--- src/rtl/checkpoint_id_allocator_pkg.sv ---
// Shared types and sizing for the checkpoint ID allocator and its neighbours.
`ifndef CHECKPOINT_ID_WIDTH
`define CHECKPOINT_ID_WIDTH 6
`endif

package checkpoint_id_allocator_pkg;

  localparam int CHECKPOINT_ID_W = `CHECKPOINT_ID_WIDTH;
  localparam int CHECKPOINT_NUM  = 1 << CHECKPOINT_ID_W;

  typedef logic [`CHECKPOINT_ID_WIDTH-1:0] checkpoint_id_t;

  // Commit-stage feedback; only enable and flush matter to the allocator.
  typedef struct packed {
    logic enable;
    logic flush;
  } commit_feedback_pack_t;

endpackage

--- src/rtl/checkpoint_id_allocator_free_list_fifo.sv ---
// Circular free list of checkpoint IDs: one pop and up to two pushes per
// cycle. Reset and init both reload the identity list (every ID free).
module free_list_fifo
  import checkpoint_id_allocator_pkg::*;
#(
  parameter int DEPTH = CHECKPOINT_NUM,
  parameter int ID_W  = CHECKPOINT_ID_W
) (
  input  logic            clk,
  input  logic            rst,
  input  logic            init,
  input  logic            rd_en,
  input  logic            wr0_en,
  input  logic [ID_W-1:0] wr0_id,
  input  logic            wr1_en,
  input  logic [ID_W-1:0] wr1_id,
  output logic [ID_W-1:0] rd_id,
  output logic [ID_W:0]   count,
  output logic            empty,
  output logic            full
);

  localparam logic [ID_W:0] PTR_DEPTH = (ID_W+1)'(DEPTH);
  localparam logic [ID_W:0] PTR_ONE   = {{ID_W{1'b0}}, 1'b1};

  logic [ID_W-1:0] ram_r [DEPTH];
  logic [ID_W:0]   rd_ptr_r;
  logic [ID_W:0]   wr_ptr_r;
  logic [ID_W:0]   count_r;
  logic            empty_r;
  logic            full_r;

  logic [ID_W:0]   wr_ptr_inc_s;
  logic [ID_W-1:0] widx0_s;
  logic [ID_W-1:0] widx1_s;
  logic [ID_W:0]   rd_ptr_nxt_s;
  logic [ID_W:0]   wr_ptr_nxt_s;
  logic [ID_W:0]   count_nxt_s;

  // Write slots, next pointers and next occupancy; a lone second write
  // takes the slot at wr_ptr so the list stays dense.
  always_comb begin
    wr_ptr_inc_s = wr_ptr_r + PTR_ONE;
    widx0_s      = wr_ptr_r[ID_W-1:0];
    if (wr0_en) begin
      widx1_s = wr_ptr_inc_s[ID_W-1:0];
    end else begin
      widx1_s = wr_ptr_r[ID_W-1:0];
    end
    rd_ptr_nxt_s = rd_ptr_r + (ID_W+1)'(rd_en);
    wr_ptr_nxt_s = wr_ptr_r + (ID_W+1)'(wr0_en) + (ID_W+1)'(wr1_en);
    count_nxt_s  = wr_ptr_nxt_s - rd_ptr_nxt_s;
  end

  // Storage, pointers and registered status; init reloads the identity list.
  always_ff @(posedge clk) begin
    if (!rst || init) begin
      for (int i = 0; i < DEPTH; i++) begin
        ram_r[i] <= ID_W'(i);
      end
      rd_ptr_r <= {(ID_W+1){1'b0}};
      wr_ptr_r <= PTR_DEPTH;
      count_r  <= PTR_DEPTH;
      empty_r  <= 1'b0;
      full_r   <= 1'b1;
    end else begin
      if (wr0_en) begin
        ram_r[widx0_s] <= wr0_id;
      end
      if (wr1_en) begin
        ram_r[widx1_s] <= wr1_id;
      end
      rd_ptr_r <= rd_ptr_nxt_s;
      wr_ptr_r <= wr_ptr_nxt_s;
      count_r  <= count_nxt_s;
      empty_r  <= (count_nxt_s == {(ID_W+1){1'b0}});
      full_r   <= (count_nxt_s == PTR_DEPTH);
    end
  end

  assign rd_id = ram_r[rd_ptr_r[ID_W-1:0]];
  assign count = count_r;
  assign empty = empty_r;
  assign full  = full_r;

endmodule

--- src/rtl/checkpoint_id_allocator.sv ---
// Checkpoint ID allocator: grants one free ID per cycle, reclaims IDs from
// branch resolution and commit, and returns everything on a commit flush.
module checkpoint_id_allocator
  import checkpoint_id_allocator_pkg::*;
#(
  parameter int DEPTH = CHECKPOINT_NUM,
  parameter int ID_W  = CHECKPOINT_ID_W
) (
  input  logic                  clk,
  input  logic                  rst,
  input  logic                  alloc_req,
  output logic                  alloc_grant,
  output logic [ID_W-1:0]       alloc_id,
  input  logic                  bru_free_valid,
  input  logic [ID_W-1:0]       bru_free_id,
  input  logic                  commit_free_valid,
  input  logic [ID_W-1:0]       commit_free_id,
  input  commit_feedback_pack_t commit_feedback_pack,
  output logic [ID_W:0]         free_count,
  output logic                  empty,
  output logic                  full,
  output logic                  double_free_err
);

  localparam logic [DEPTH-1:0] MASK_ZERO = {DEPTH{1'b0}};

  logic             flush_s;
  logic             grant_s;
  logic             bru_ok_s;
  logic             commit_ok_s;
  logic             err_set_s;
  logic [DEPTH-1:0] set_mask_s;
  logic [DEPTH-1:0] clr_mask_s;
  logic [DEPTH-1:0] in_use_nxt_s;

  logic [DEPTH-1:0] in_use_r;
  logic             err_r;

  logic [ID_W-1:0]  fifo_rd_id_s;
  logic [ID_W:0]    fifo_count_s;
  logic             fifo_empty_s;
  logic             fifo_full_s;

  // Grant and free validation. Frees are checked against the bitmap as it
  // stood before this cycle's allocation; BRU wins a same-ID tie with commit.
  always_comb begin
    flush_s     = commit_feedback_pack.enable & commit_feedback_pack.flush;
    grant_s     = alloc_req & ~fifo_empty_s & ~flush_s;
    bru_ok_s    = 1'b0;
    commit_ok_s = 1'b0;
    err_set_s   = 1'b0;
    if (flush_s) begin
      bru_ok_s    = 1'b0;
      commit_ok_s = 1'b0;
      err_set_s   = 1'b0;
    end else begin
      bru_ok_s    = bru_free_valid & in_use_r[bru_free_id];
      commit_ok_s = commit_free_valid & in_use_r[commit_free_id]
                    & ~(bru_ok_s & (bru_free_id == commit_free_id));
      err_set_s   = (bru_free_valid & ~bru_ok_s)
                    | (commit_free_valid & ~commit_ok_s);
    end
    set_mask_s   = {{(DEPTH-1){1'b0}}, grant_s} << fifo_rd_id_s;
    clr_mask_s   = ({{(DEPTH-1){1'b0}}, bru_ok_s} << bru_free_id)
                 | ({{(DEPTH-1){1'b0}}, commit_ok_s} << commit_free_id);
    in_use_nxt_s = (in_use_r | set_mask_s) & ~clr_mask_s;
  end

  // In-use bitmap; flush and reset both mark every ID free.
  always_ff @(posedge clk) begin
    if (!rst || flush_s) begin
      in_use_r <= MASK_ZERO;
    end else begin
      in_use_r <= in_use_nxt_s;
    end
  end

  // Sticky double-free flag; only reset clears it, flush leaves it alone.
  always_ff @(posedge clk) begin
    if (!rst) begin
      err_r <= 1'b0;
    end else if (err_set_s) begin
      err_r <= 1'b1;
    end else begin
      err_r <= err_r;
    end
  end

  free_list_fifo #(
    .DEPTH (DEPTH),
    .ID_W  (ID_W)
  ) u_free_list_fifo (
    .clk    (clk),
    .rst    (rst),
    .init   (flush_s),
    .rd_en  (grant_s),
    .wr0_en (bru_ok_s),
    .wr0_id (bru_free_id),
    .wr1_en (commit_ok_s),
    .wr1_id (commit_free_id),
    .rd_id  (fifo_rd_id_s),
    .count  (fifo_count_s),
    .empty  (fifo_empty_s),
    .full   (fifo_full_s)
  );

  assign alloc_grant     = grant_s;
  assign alloc_id        = fifo_rd_id_s;
  assign free_count      = fifo_count_s;
  assign empty           = fifo_empty_s;
  assign full            = fifo_full_s;
  assign double_free_err = err_r;

endmodule
--- config.mk ---
export PLATFORM = asap7
export DESIGN_NAME = checkpoint_id_allocator
export DESIGN_NICKNAME = d
export VERILOG_FILES = /design/src/rtl/checkpoint_id_allocator_pkg.sv /design/src/rtl/checkpoint_id_allocator_free_list_fifo.sv /design/src/rtl/checkpoint_id_allocator.sv
export SDC_FILE = /design/constraint.sdc
export NUM_CORES = 1
export LEC_CHECK = 0
export ABC_AREA = 1
export BUFFER_PORTS_ARGS = -buffer_cell BUFx2_ASAP7_75t_R
export CAP_MARGIN = 10
export CORE_MARGIN = 1
export CORE_UTILIZATION = 50
export CORNER = BC
export DETAILED_ROUTE_END_ITERATION = 12
export GPL_ROUTABILITY_DRIVEN = 0
export PLACE_DENSITY = 0.8
export SKIP_CTS_REPAIR_TIMING = 1
export SYNTH_ARGS = -nofsm -noshare
export SYNTH_HDL_FRONTEND = slang
export SYNTH_SLANG_ARGS = --single-unit
--- constraint.sdc ---
# times in ps, capacitances in fF
create_clock -name clk -period 980 [get_ports clk]
set_input_delay 98 -clock clk [delete_from_list [all_inputs] [get_ports clk]]
set_output_delay 98 -clock clk [all_outputs]
set_load 5 [all_outputs]
---- Word level (Yosys, flattened, before mapping) ----
Memory sizes are Yosys's and may differ from the RTL's. A register that Yosys moved wholly into a read port is not among the register bits.
Index checks and enable logic that the tools add are counted.
Widths: inputs -> output; s select.
operators by class
  equal/unequal tests ..................... 2
  shifts and indexed selects .............. 3
  mux-type cells .......................... 23
  add/sub/neg operators ................... 5
  magnitude comparators ................... 2
  reduce and logical (&&, ||, !) cells .... 5
  bitwise logic cells ..................... 19
  multiply operators ...................... 0
  divide/modulo/power cells ............... 0
operators by type and width
  cell                 count
  $shl 1x6->64         3
  $or 64x64->64        2
  $and 64x64->64       1
  $not 64->64          1
  $mux 6               6
  $add 7x1->7          3
  $mux 1               15
  $lt 6x7->1 const B   2
  $bmux 1 s6           2
  $reduce_or 6->1      2
  $and 1x1->1          9
  $eq 7x7->1 const B   1
  $logic_not 7->1      1
  $sub 7x7->7          1
  $add 6x1->6 const B  1
  $eq 6x6->1           1
  $not 1->1            5
  $logic_not 1->1      1
  $logic_or 1x1->1     1
  $or 1x1->1           1
storage, ports and cells
  output and inout port bits .............. 17
  latch bits .............................. 0
  input bits .............................. 19
  memory bits (read-only) ................. 0
  logic and storage cells ................. 67
  register bits ........................... 88
  memory bits (writable) .................. 384
  memories ................................ 1
memories
  name                    words  bits a word  read ports  clocked after Yosys merged registers in  write ports  RTL line                                      RTL
  u_free_list_fifo.ram_r  64     6            1           1                                        64           checkpoint_id_allocator_free_list_fifo.sv:26  logic [ID_W-1:0] ram_r [DEPTH];

---- Longest topological paths before layout ----
Gate-level depths: netlist (run 1).
  depth in word-level cells ............... 12
  depth in mapped cells ................... 25

---- By module ----
Synthesis (run 1) repeated with hierarchy kept, for this count alone.
unflattened totals
  cells, all modules ...................... 3771
  area, all modules ....................... 463.250 um2
by module, submodules not included
  module                   area each (um2)  times used  seq. area each (um2)  cells an instance
  free_list_fifo           349.643          1           118.681               2812
  checkpoint_id_allocator  113.607          1           18.954                959

---- Least setup slack after synthesis (run 1) ----
OpenSTA, ideal clock, no wires.
  kind .................................... in2reg
  from .................................... input bru_free_id[1]
  to ...................................... register u_free_list_fifo.full_r, in the netlist u_free_list_fifo.full
  slack ................................... 470.9 ps
  arrival time ............................ 494.1 ps
  data required time ...................... 965.0 ps
  cell stages on the path ................. 22
  setup time .............................. 15.0 ps
  path buffers ............................ 2
  path through ............................ BUFx6f INVx4 BUFx4f AOI21x1 AOI21x1 NAND2x1 AOI21x1 OAI21x1 AOI21x1 OAI21x1 OAI21x1 NOR2x1 FAx1 AND2x2 FAx1 FAx1 INVx1 NAND2x1 AO21x1 XOR2x2 OR4x1 OAI21x1
on the way
  word-level cells in the longest chain between the ends .. 10
RTL lines
  element                                                              RTL line                                      RTL
  start: declaration                                                   checkpoint_id_allocator.sv:15                 input logic [ID_W-1:0] bru_free_id,
  parallel branches: the longest is 7 deep, another holds $add 7x1->7  n/a
  $add 7x1->7 (*)                                                      checkpoint_id_allocator_free_list_fifo.sv:51  wr_ptr_nxt_s = wr_ptr_r + (ID_W+1)'(wr0_en) + (ID_W+1)'(wr1_en);
  $sub 7x7->7 (*)                                                      checkpoint_id_allocator_free_list_fifo.sv:52  count_nxt_s = wr_ptr_nxt_s - rd_ptr_nxt_s;
  $eq 7x7->1 (*)                                                       checkpoint_id_allocator_free_list_fifo.sv:77  full_r <= (count_nxt_s == PTR_DEPTH);
  end signal: assignment                                               checkpoint_id_allocator_free_list_fifo.sv:77
  end: declaration                                                     checkpoint_id_allocator_free_list_fifo.sv:31  logic full_r;
Every way passes the cells marked *. The select of a mux whose other input is x is not followed.
A chain may end at the register's enable or synchronous reset.

==> run summary, run 1 <==
Most frequent CP cell - AO21x1
Wire length on M4 - 2440 um
Worst hold path type - flop to flop
Violation count after the first detailed-route iteration - 838
Rows - 117
Net Count, Synth - 4,396
Unrepaired setup endpoints after global routing - false
PortBufs - 35
Setup CP Type - flop to output port
Layout cell share with drive strength beyond 1 - 12.3%
Clk pin slew, worst setup/hold paths - 17 ps
Adder-Cell Fraction of Synth Area - 0.147%
Crit path largest cell delay - 117 ps
M2 Routed Length - 4420 um
Crit-path leading delay family - buffers and inverters
Fin Hold WS - 34.4 ps
Tcrit/Tclk final - 87.5%
Final hold viol count - 0
Area of the multi-input gates - 321 um^2
Min-delay src - u_free_list_fifo.ram_r[57][1]$_DFFE_PP_
# DRC - 0
Max-Cap Viols - 0
TritonCTS Buffers - 26
Ys flop type - DFFHQNx1
DR top layer - M7
DR pass1 iterations - 4
Post-synthesis compound-gate area fraction - 32.2%
Post-synthesis simple-gate area fraction - 30.3%
Synth Cell Area - 505 um^2
# setup viols final - 0
Largest family of logic cells by synthesized area - compound AO/OA/AOI/OAI gates
Final number of max-transition violations - 0
Async set or reset register ratio after synthesis - 0%
Worst Clk Skew - 11.6 ps
Synthesized area per cell - 0.115 um^2
Global-route wire length before repair - 20,500 um
VDD IR max - 2040 uV
Tightest Pin Transition - 240 ps
Slew headroom - 24.9%
Area Overhead vs Synth - 0.101%
Die area - 0.00114 mm^2
CP endpoint kind - output port
# diodes - 0
Global route overflow - 0
Worst Path Max Fanout - 87
Yosys cell types - 45
Via count of the first global-routing pass - 34,200
Wire length on M3 - 6900 um
Worst setup SP type - flop
Clk buf depth - 3
Slowest cell on the critical path - INVx2
FF-to-FF End - in_use_r[52]$_SDFF_PP0_
Synth warn - 1
Core area - 0.00100 mm^2
Register area - 138 um^2
Status - complete, no violations
Initial Utilization - 50.4%
CTS tree - done
FF-to-FF path depth - 16
Die width - 33.8 um
Number of vias per cell - 8.88
Gate Count Post-Synth - 4,374
XOR/XNOR share of the synthesized area - 0.825%
Min Tclk post-route - 857 ps
R2R setup slack - 251 ps
Register area share after synthesis - 27.2%
Nets@finish - 4,154
Root buffer cell - BUFx8
RR Startpoint - u_free_list_fifo.rd_ptr_r[1]$_SDFF_PP0_
Buf/Inv on CP - 6
DIE HEIGHT - 33.8 um
Fill count - 4,938
Hold Path End - u_free_list_fifo.ram_r[57][1]$_DFFE_PP_
H-tree levels - 1
Worst Hold Depth - 1
Clock sinks - 472
I/O Pins - 36
Remaining antenna violation count - 0
CP required - 882 ps
Dpl hpwl - 8800 um
Pwr/cell area - 3260 mW/mm^2
Wire per inst - 3.21 um
Fmax - 1170 MHz
Critical path cell sequence - BUFx6f, INVx2, BUFx6f, AO21x1, AO21x1, AND3x1, OR3x1, AO21x1, AOI21x1, NOR2x1, BUFx3, INVx2, BUFx2
Total GRT Usage - 14.4%
Arrival time worst endpoint - 759 ps
Largest net degree at the start of global routing - 88
Synth Register Bits - 472
WL final - 14,300 um
TNS Setup - 0 ps
Worst-skew pair later-pin latency - 83 ps
Via count - 39,500
Leak - 0.321 uW
[worst max path at each step]
stage                                             from                                      end  slack, ps  cells after the start
2_1_floorplan                           bru_free_id[1]         u_free_list_fifo.full$_SDFF_PP1_        471                     22
3_3_place_gp                            bru_free_id[1]  u_free_list_fifo.ram_r[11][0]$_DFFE_PP_        283                     16
3_5_place_dp                            bru_free_id[1]  u_free_list_fifo.ram_r[11][0]$_DFFE_PP_        276                     16
4_1_cts        u_free_list_fifo.rd_ptr_r[1]$_SDFF_PP0_                              alloc_id[4]        204                     13
5_1_grt        u_free_list_fifo.rd_ptr_r[1]$_SDFF_PP0_                              alloc_id[5]        148                     13
6_report       u_free_list_fifo.rd_ptr_r[1]$_SDFF_PP0_                              alloc_id[4]        123                     13
[final cells by class]
cell class	instances	area share, %
multi-input combinational	3113	63.4
sequential	472	27.2
inverter	441	3.90
clock buffer	40	2.13
tap	293	1.69
timing repair buffer	78	1.40
clock inverter	8	0.196
[metrics by stage]
| step | cells | area (um^2) | setup slack [ps] | power [uW] | util, % |
|---|---|---|---|---|---|
| after CTS | 4445 | 506 | 204 | 1630 | 50.4 |
| after detailed placement | 4397 | 494 | 276 | 1060 | 49.2 |
| final | 4445 | 506 | 123 | 1650 | 50.4 |
| after floorplan | 4374 | 505 | 471 | 1030 | - |
| after global routing | 4445 | 506 | 148 | 1670 | 50.4 |
| after global placement | 4397 | 494 | 283 | 1060 | 49.2 |
[cell usage in the layout, fill, tap and decap left out, types with 74 or more instances in the layout]
cell | Yosys | layout
NAND2x1 | 671 | 671
DFFHQNx1 | 472 | 470
AOI21x1 | 461 | 461
NOR2x1 | 428 | 428
INVx1 | 429 | 419
AO21x1 | 372 | 372
OAI21x1 | 271 | 271
OA21x2 | 207 | 207
AND3x1 | 186 | 186
NAND3x1 | 91 | 91
OR4x1 | 74 | 74
[cells in the mapped netlist, types with 4 or more instances]
cell        n  area, um^2
AND2x2     54        4.72
AND3x1    186        16.3
AND4x1     34        3.47
AO21x1    372        32.5
AO22x1      6       0.787
AO32x1      5       0.583
AOI211x1   11        1.92
AOI21x1   461        53.8
AOI221x1   12        2.45
AOI22x1    43        6.27
BUFx2     315        23.0
BUFx3      12        1.05
BUFx4       5       0.510
BUFx6f     10        1.46
DFFHQNx1  472         138
INVx1     429        18.8
INVx2       9       0.525
NAND2x1   671        58.7
NAND2x2    14        2.04
NAND3x1    91        14.6
NOR2x1    428        37.4
NOR2x2      9        1.31
NOR3x1     28        4.49
OA211x2    36        4.20
OA21x2    207        21.1
OA22x2      4       0.583
OAI21x1   271        31.6
OAI22x1    45        6.56
OR2x2       6       0.525
OR3x1       5       0.437
OR4x1      74        7.55
XOR2x2     24        3.85
[registers in the layout, indices dropped and copies added, names as in the netlist]
register	count
in_use_r	64
u_free_list_fifo.wr_ptr_r	7
double_free_err	1
u_free_list_fifo.full	1
u_free_list_fifo.ram_r	384
u_free_list_fifo.rd_ptr_r	7
u_free_list_fifo.empty	1
u_free_list_fifo.count	7
[per-layer routing]
metal,GRT usage [%],up-vias
M1,-,14100
M2,32.7,21200
M3,29.6,3842
M4,4.62,368
M5,3.16,17
M6,0,9
M7,0.111,-
[power by group]
group	leakage (uW)	switching, uW	total, uW	internal [uW]
Clock	0.0113	284	602	317
Sequential	0.0706	9.33	745	736
Combinational	0.239	211	301	89.8
Total	0.321	504	1650	1140
[kinds of logic after synthesis]
| group | count (synthesis) |
|---|---|
| DFF | 472 |
| adders and majority gates | 4 |
| and+or+nand+nor | 1607 |
| buffers and inverters | 789 |
| AOI/OAI and AO/OA | 1476 |
| xor gates and xnor gates | 26 |
Power figures use the tool's default switching activity.
==> inputs of run 2 (changes only) <==
Settings changed: PLACE_DENSITY 0.8 to 0.68.
==> run 2 against run 1 <==
Effect of this change:
- sequential share of layout area down 0.052 points
- hold slack worse by 0.25 ps
- global-route usage up 0.82 points
- combinational power about the same
- sequential cell count unchanged
- non-clock buffer count up 4
- routed wire length up 4.9%
- die area unchanged
- clock power up 5.8%
- critical path depth up 4
- sequential power about the same
- the run now ends with max-slew violations unresolved
==> run summary, run 2 (synthesis gave the netlist of run 1 again) <==
Largest net degree at the start of global routing - 87 (-1.1%)
Wire length on M4 - 2210 um (-9.8%)
Worst Clk Skew - 11.3 ps (-0.313 ps)
Max reg flops - 384 (unchanged)
WL final - 15,000 um (+4.9%)
Pwr/cell area - 3330 mW/mm^2 (+2.1%)
TNS Setup - 0 ps (unchanged)
Clk pin slew, worst setup/hold paths - 17 ps (about the same)
Via count - 39,300 (-0.46%)
Final number of max-transition violations - 12 (+12)
Max-Cap Viols - 0 (unchanged)
Global route overflow - 0 (unchanged)
M2 Routed Length - 5290 um (+20%)
Min Tclk post-route - 674 ps (-183 ps)
Wire length on M3 - 7110 um (+3.1%)
Rows - 117 (unchanged)
H-tree levels - 1 (unchanged)
TritonCTS Buffers - 28 (+7.7%)
Number of vias per cell - 8.82 (-0.64%)
Failing checks - max-slew violations
Violation count after the first detailed-route iteration - 680 (-19%)
Die width - 33.8 um (unchanged)
Arrival time worst endpoint - 746 ps (-13 ps)
Core area - 0.00100 mm^2 (unchanged)
Via count of the first global-routing pass - 33,400 (-2.5%)
Total Power - 1690 uW (+2.3%)
R2R setup slack - 369 ps (+118 ps)
Nets@finish - 4,160 (+0.14%)
Die area - 0.00114 mm^2 (unchanged)
Worst hold path type - flop to flop
CP endpoint kind - flop
# diodes - 0 (unchanged)
Fill count - 5,308 (+7.5%)
Status - finished, violations left
Layout cell share with drive strength beyond 1 - 12.5% (+0.17 points)
Tightest Pin Transition - 339 ps (+98.9 ps)
# DRC - 0 (unchanged)
Crit path from - bru_free_id[0]
RR Startpoint - u_free_list_fifo.rd_ptr_r[0]$_SDFF_PP0_
Most frequent cells in the layout - NAND2x1, DFFHQNx1, AOI21x1
Largest reg by FF count - u_free_list_fifo.ram_r
Setup CP Type - primary input to flop
Most common cell after layout, fill and taps aside - NAND2x1
Final hold viol count - 0 (unchanged)
Unrepaired setup endpoints after global routing - false
Initial Utilization - 50.4% (unchanged)
Global-route wire length before repair - 21,300 um (+4.0%)
Min-delay src - u_free_list_fifo.ram_r[41][2]$_DFFE_PP_
Remaining antenna violation count - 0 (unchanged)
Slew headroom - -6.01% (-31 points)
Regs by FF count - u_free_list_fifo.ram_r (384), in_use_r (64)
Leak - 0.322 uW (+0.31%)
Area Overhead vs Synth - 0.294%
DIE HEIGHT - 33.8 um (unchanged)
# setup viols final - 0 (unchanged)
Root buffer cell - BUFx8
Tcrit/Tclk final - 68.8% (-19 points)
Worst Path Max Fanout - 64 (-26%)
Fmax - 1480 MHz (+27%)
Total GRT Usage - 15.2% (+0.82 points)
Worst-skew pair later-pin latency - 82 ps (about the same)
Clk buf depth - 3 (unchanged)
CP required - 1052 ps (+170 ps)
VDD IR max - 1780 uV (-13%)
PortBufs - 35 (unchanged)
DR pass1 iterations - 4 (unchanged)
Dpl hpwl - 9280 um (+5.4%)
Clock sinks - 472 (unchanged)
CTS tree - done
Worst setup SP type - primary input
I/O Pins - 36 (unchanged)
Wire per inst - 3.36 um (+4.7%)
## run 2: changes by cell type in the layout (fill, tap and decap cells not counted), sizes merged
| cell | delta |
|---|---|
| CKINVDC | -1 |
| BUF | +9 |
## run 2: critical path, cell delays in order
cell and delay, ps:
BUFx3 43, INVx6 48, NAND2x1 37, NAND2x1 13, INVx1 10, NOR2x1 11, OAI21x1 12, AOI21x1 12
OAI21x1 18, AOI21x1 41, NAND2x2 48, XOR2x2 47, NAND3x1 73, NOR2x1 48, INVx1 32, AND3x1 33
AOI21x1 9
## run 2: layer usage
metal / vias up / GRT usage, % / share of wire [%]
M5: 11 / 2.42 / 2.4
M6: 0 / 0 / 0.093
M7: - / 0 / 0
M3: 3239 / 30.6 / 47
M1: 14100 / - / -
M2: 21700 / 36.4 / 35
M4: 288 / 4.75 / 15
## run 2: path summary, 6_finish.rpt
kind                            cells past startpoint                                      end
worst max-delay path                               17  u_free_list_fifo.ram_r[11][1]$_DFFE_PP_
worst max register to register                     16                  in_use_r[23]$_SDFF_PP0_
worst min register to register                      1  u_free_list_fifo.ram_r[41][2]$_DFFE_PP_
worst min-delay path                                1  u_free_list_fifo.ram_r[41][2]$_DFFE_PP_
## run 2: report_power, final
| part | internal, uW | switching [uW] |
|---|---|---|
| registers | 736 | 8.63 |
| clock network | 348 | 289 |
| logic | 89.7 | 214 |
| total | 1170 | 511 |
## run 2: metrics by stage
step	hold WS (ps)	worst slack [ps]	cells	instance area, um^2	util (%)
after floorplan	33.0	471	4374	505	-
after global placement	34.1	282	4400	494	49.2
final	34.2	306	4453	507	50.5
after detailed placement	34.1	272	4401	494	49.3
after global routing	33.5	304	4453	507	50.5
after CTS	26.5	333	4453	507	50.5
## run 2: layout make-up
type | instances | area [um^2] | area share, %
clock buffer | 45 | 11.9 | 2.36
clock inverter | 7 | 0.642 | 0.127
inverter | 441 | 19.7 | 3.90
multi-input combinational | 3113 | 321 | 63.3
sequential | 472 | 138 | 27.2
tap | 293 | 8.54 | 1.69
timing repair buffer | 82 | 7.26 | 1.43
==> inputs of run 3 (changes only) <==
Settings changed: PLACE_DENSITY 0.68 to 0.7.
Clock period 980 ps to 580 ps, I/O delays scaled along.
==> run 3 against run 2 <==
Effect of this change:
- the run now ends clean
- sequential cell count is the same
- first-iteration DRC count grew 29%
- critical path depth down 6
- worst setup slack worse by 270 ps
- clock power increased by 55%
- routed wire length is 2.8% lower
- combinational power up 69%
- via count up 0.19%
- sequential share of layout area fell by 0.15 points
- hold slack worse by 28 ps
- cell area grew 0.54%
- sequential power rose by 69%
==> run summary, run 3 (synthesis gave the netlist of run 1 again) <==
Status - complete, no violations
Violation count after the first detailed-route iteration - 879 (+29%)
PortBufs - 35 (unchanged)
Slew headroom - 32.3% (+38 points)
Final number of max-transition violations - 0 (-12)
Pwr/cell area - 5420 mW/mm^2 (+63%)
Most frequent cells in the layout - NAND2x1, DFFHQNx1, AOI21x1
Max reg flops - 384 (unchanged)
Fill count - 5,418 (+2.1%)
Via count of the first global-routing pass - 33,800 (+1.2%)
Clk buf depth - 3 (unchanged)
Core area - 0.00100 mm^2 (unchanged)
Dpl hpwl - 9380 um (+1.1%)
# setup viols final - 0 (unchanged)
Largest net degree at the start of global routing - 87 (unchanged)
R2R setup slack - 84 ps (-285 ps)
Rows - 117 (unchanged)
Worst setup SP type - flop
Worst-skew pair later-pin latency - 82 ps (about the same)
Layout cell share with drive strength beyond 1 - 13.2% (+0.71 points)
Worst hold path type - primary input to flop
Max-Cap Viols - 0 (unchanged)
# diodes - 0 (unchanged)
Worst Path Max Fanout - 56 (-13%)
H-tree levels - 1 (unchanged)
CP required - 522 ps (-530 ps)
Unrepaired setup endpoints after global routing - false
Tcrit/Tclk final - 94.2%
Tightest Pin Transition - 217 ps (-123 ps)
# DRC - 0 (unchanged)
Largest reg by FF count - u_free_list_fifo.ram_r
Global route overflow - 0 (unchanged)
CP endpoint kind - output port
VDD IR max - 3650 uV (+110%)
Regs by FF count - u_free_list_fifo.ram_r (384), in_use_r (64)
Arrival time worst endpoint - 488 ps (-258 ps)
Die width - 33.8 um (unchanged)
Setup WS post-layout - 33.5 ps (-272 ps)
CTS tree - done
TritonCTS Buffers - 26 (-7.1%)
Area Overhead vs Synth - 0.834%
I/O Pins - 36 (unchanged)
Clock sinks - 472 (unchanged)
Min Tclk post-route - 546 ps
Pre-CTS setup slack - 38.5 ps (-234 ps)
Root buffer cell - BUFx8
TNS Setup - 0 ps (unchanged)
DR pass1 iterations - 6 (+2)
Most common cell after layout, fill and taps aside - NAND2x1
Final hold viol count - 0 (unchanged)
Global-route wire length before repair - 20,900 um (-2.2%)
Leak - 0.325 uW (+0.85%)
Die area - 0.00114 mm^2 (unchanged)
WL final - 14,600 um (-2.8%)
Setup CP Type - flop to output port
Number of vias per cell - 8.77 (-0.57%)
Wire per inst - 3.25 um (-3.5%)
Total GRT Usage - 14.7% (-0.49 points)
Nets@finish - 4,197 (+0.89%)
Initial Utilization - 50.4% (unchanged)
Remaining antenna violation count - 0 (unchanged)
Fmax - 1830 MHz
Clk pin slew, worst setup/hold paths - 19 ps (+2 ps)
Via count - 39,400 (+0.19%)
Worst Clk Skew - 10.8 ps (-0.479 ps)
DIE HEIGHT - 33.8 um (unchanged)
==> run 3: worst max-delay path, cell delays in order (launching register included) <==
cell and delay [ps]:
DFFHQNx3 66, INVx3 40, BUFx6f 33, AO21x1 32, AO21x1 17, AND3x1 14
OR3x1 27, AO21x1 20, AOI21x1 15, NOR2x1 23, INVx2 40, BUFx2 35
==> run 3: final timing paths <==
check	start	end	cells after the start
hold reg to reg	u_free_list_fifo.ram_r[37][1]$_DFFE_PP_	u_free_list_fifo.ram_r[37][1]$_DFFE_PP_	1
hold / removal	rst	u_free_list_fifo.count[1]$_SDFF_PP0_	3
setup / recovery	u_free_list_fifo.rd_ptr_r[0]$_SDFF_PP0_	alloc_id[4]	11
setup reg to reg	u_free_list_fifo.rd_ptr_r[0]$_SDFF_PP0_	in_use_r[23]$_SDFF_PP0_	14
==> run 3: metrics by stage <==
step                      instances  cell area (um^2)  power, uW  util (%)  hold slack (ps)
after global placement         4439               498       1800      49.7             34.1
after detailed placement       4439               498       1800      49.7             34.3
after floorplan                4374               505       1740         -             33.0
after CTS                      4486               509       2750      50.8            -9.12
final                          4487               509       2760      50.8             6.47
after global routing           4487               509       2800      50.8             4.51
==> run 3: final cells by class <==
class | instances | area, um^2 | area share [%]
multi-input cells | 3113 | 321 | 63.0
well taps | 293 | 8.54 | 1.68
inverters | 441 | 19.7 | 3.88
flip-flops and latches | 472 | 138 | 27.0
clock buffers | 43 | 10.7 | 2.11
repair buffers | 121 | 11.4 | 2.24
clock inverters | 4 | 0.394 | 0.0773
==> run 3: where the power goes <==
group          switching, uW  leakage, uW  internal [uW]
Combinational            362        0.244            153
Clock                    470       0.0108            519
Sequential              12.5       0.0706           1240
==> run 3: per-layer routing <==
metal / global-route usage [%] / up-vias / wire length (um)
M4: 3.24 / 275 / 2020
M5: 2.52 / 6 / 367
M1: - / 14100 / -
M3: 30.3 / 3329 / 7090
M6: 0 / 0 / 3
M2: 35.5 / 21600 / 5080
M7: 0 / - / 0
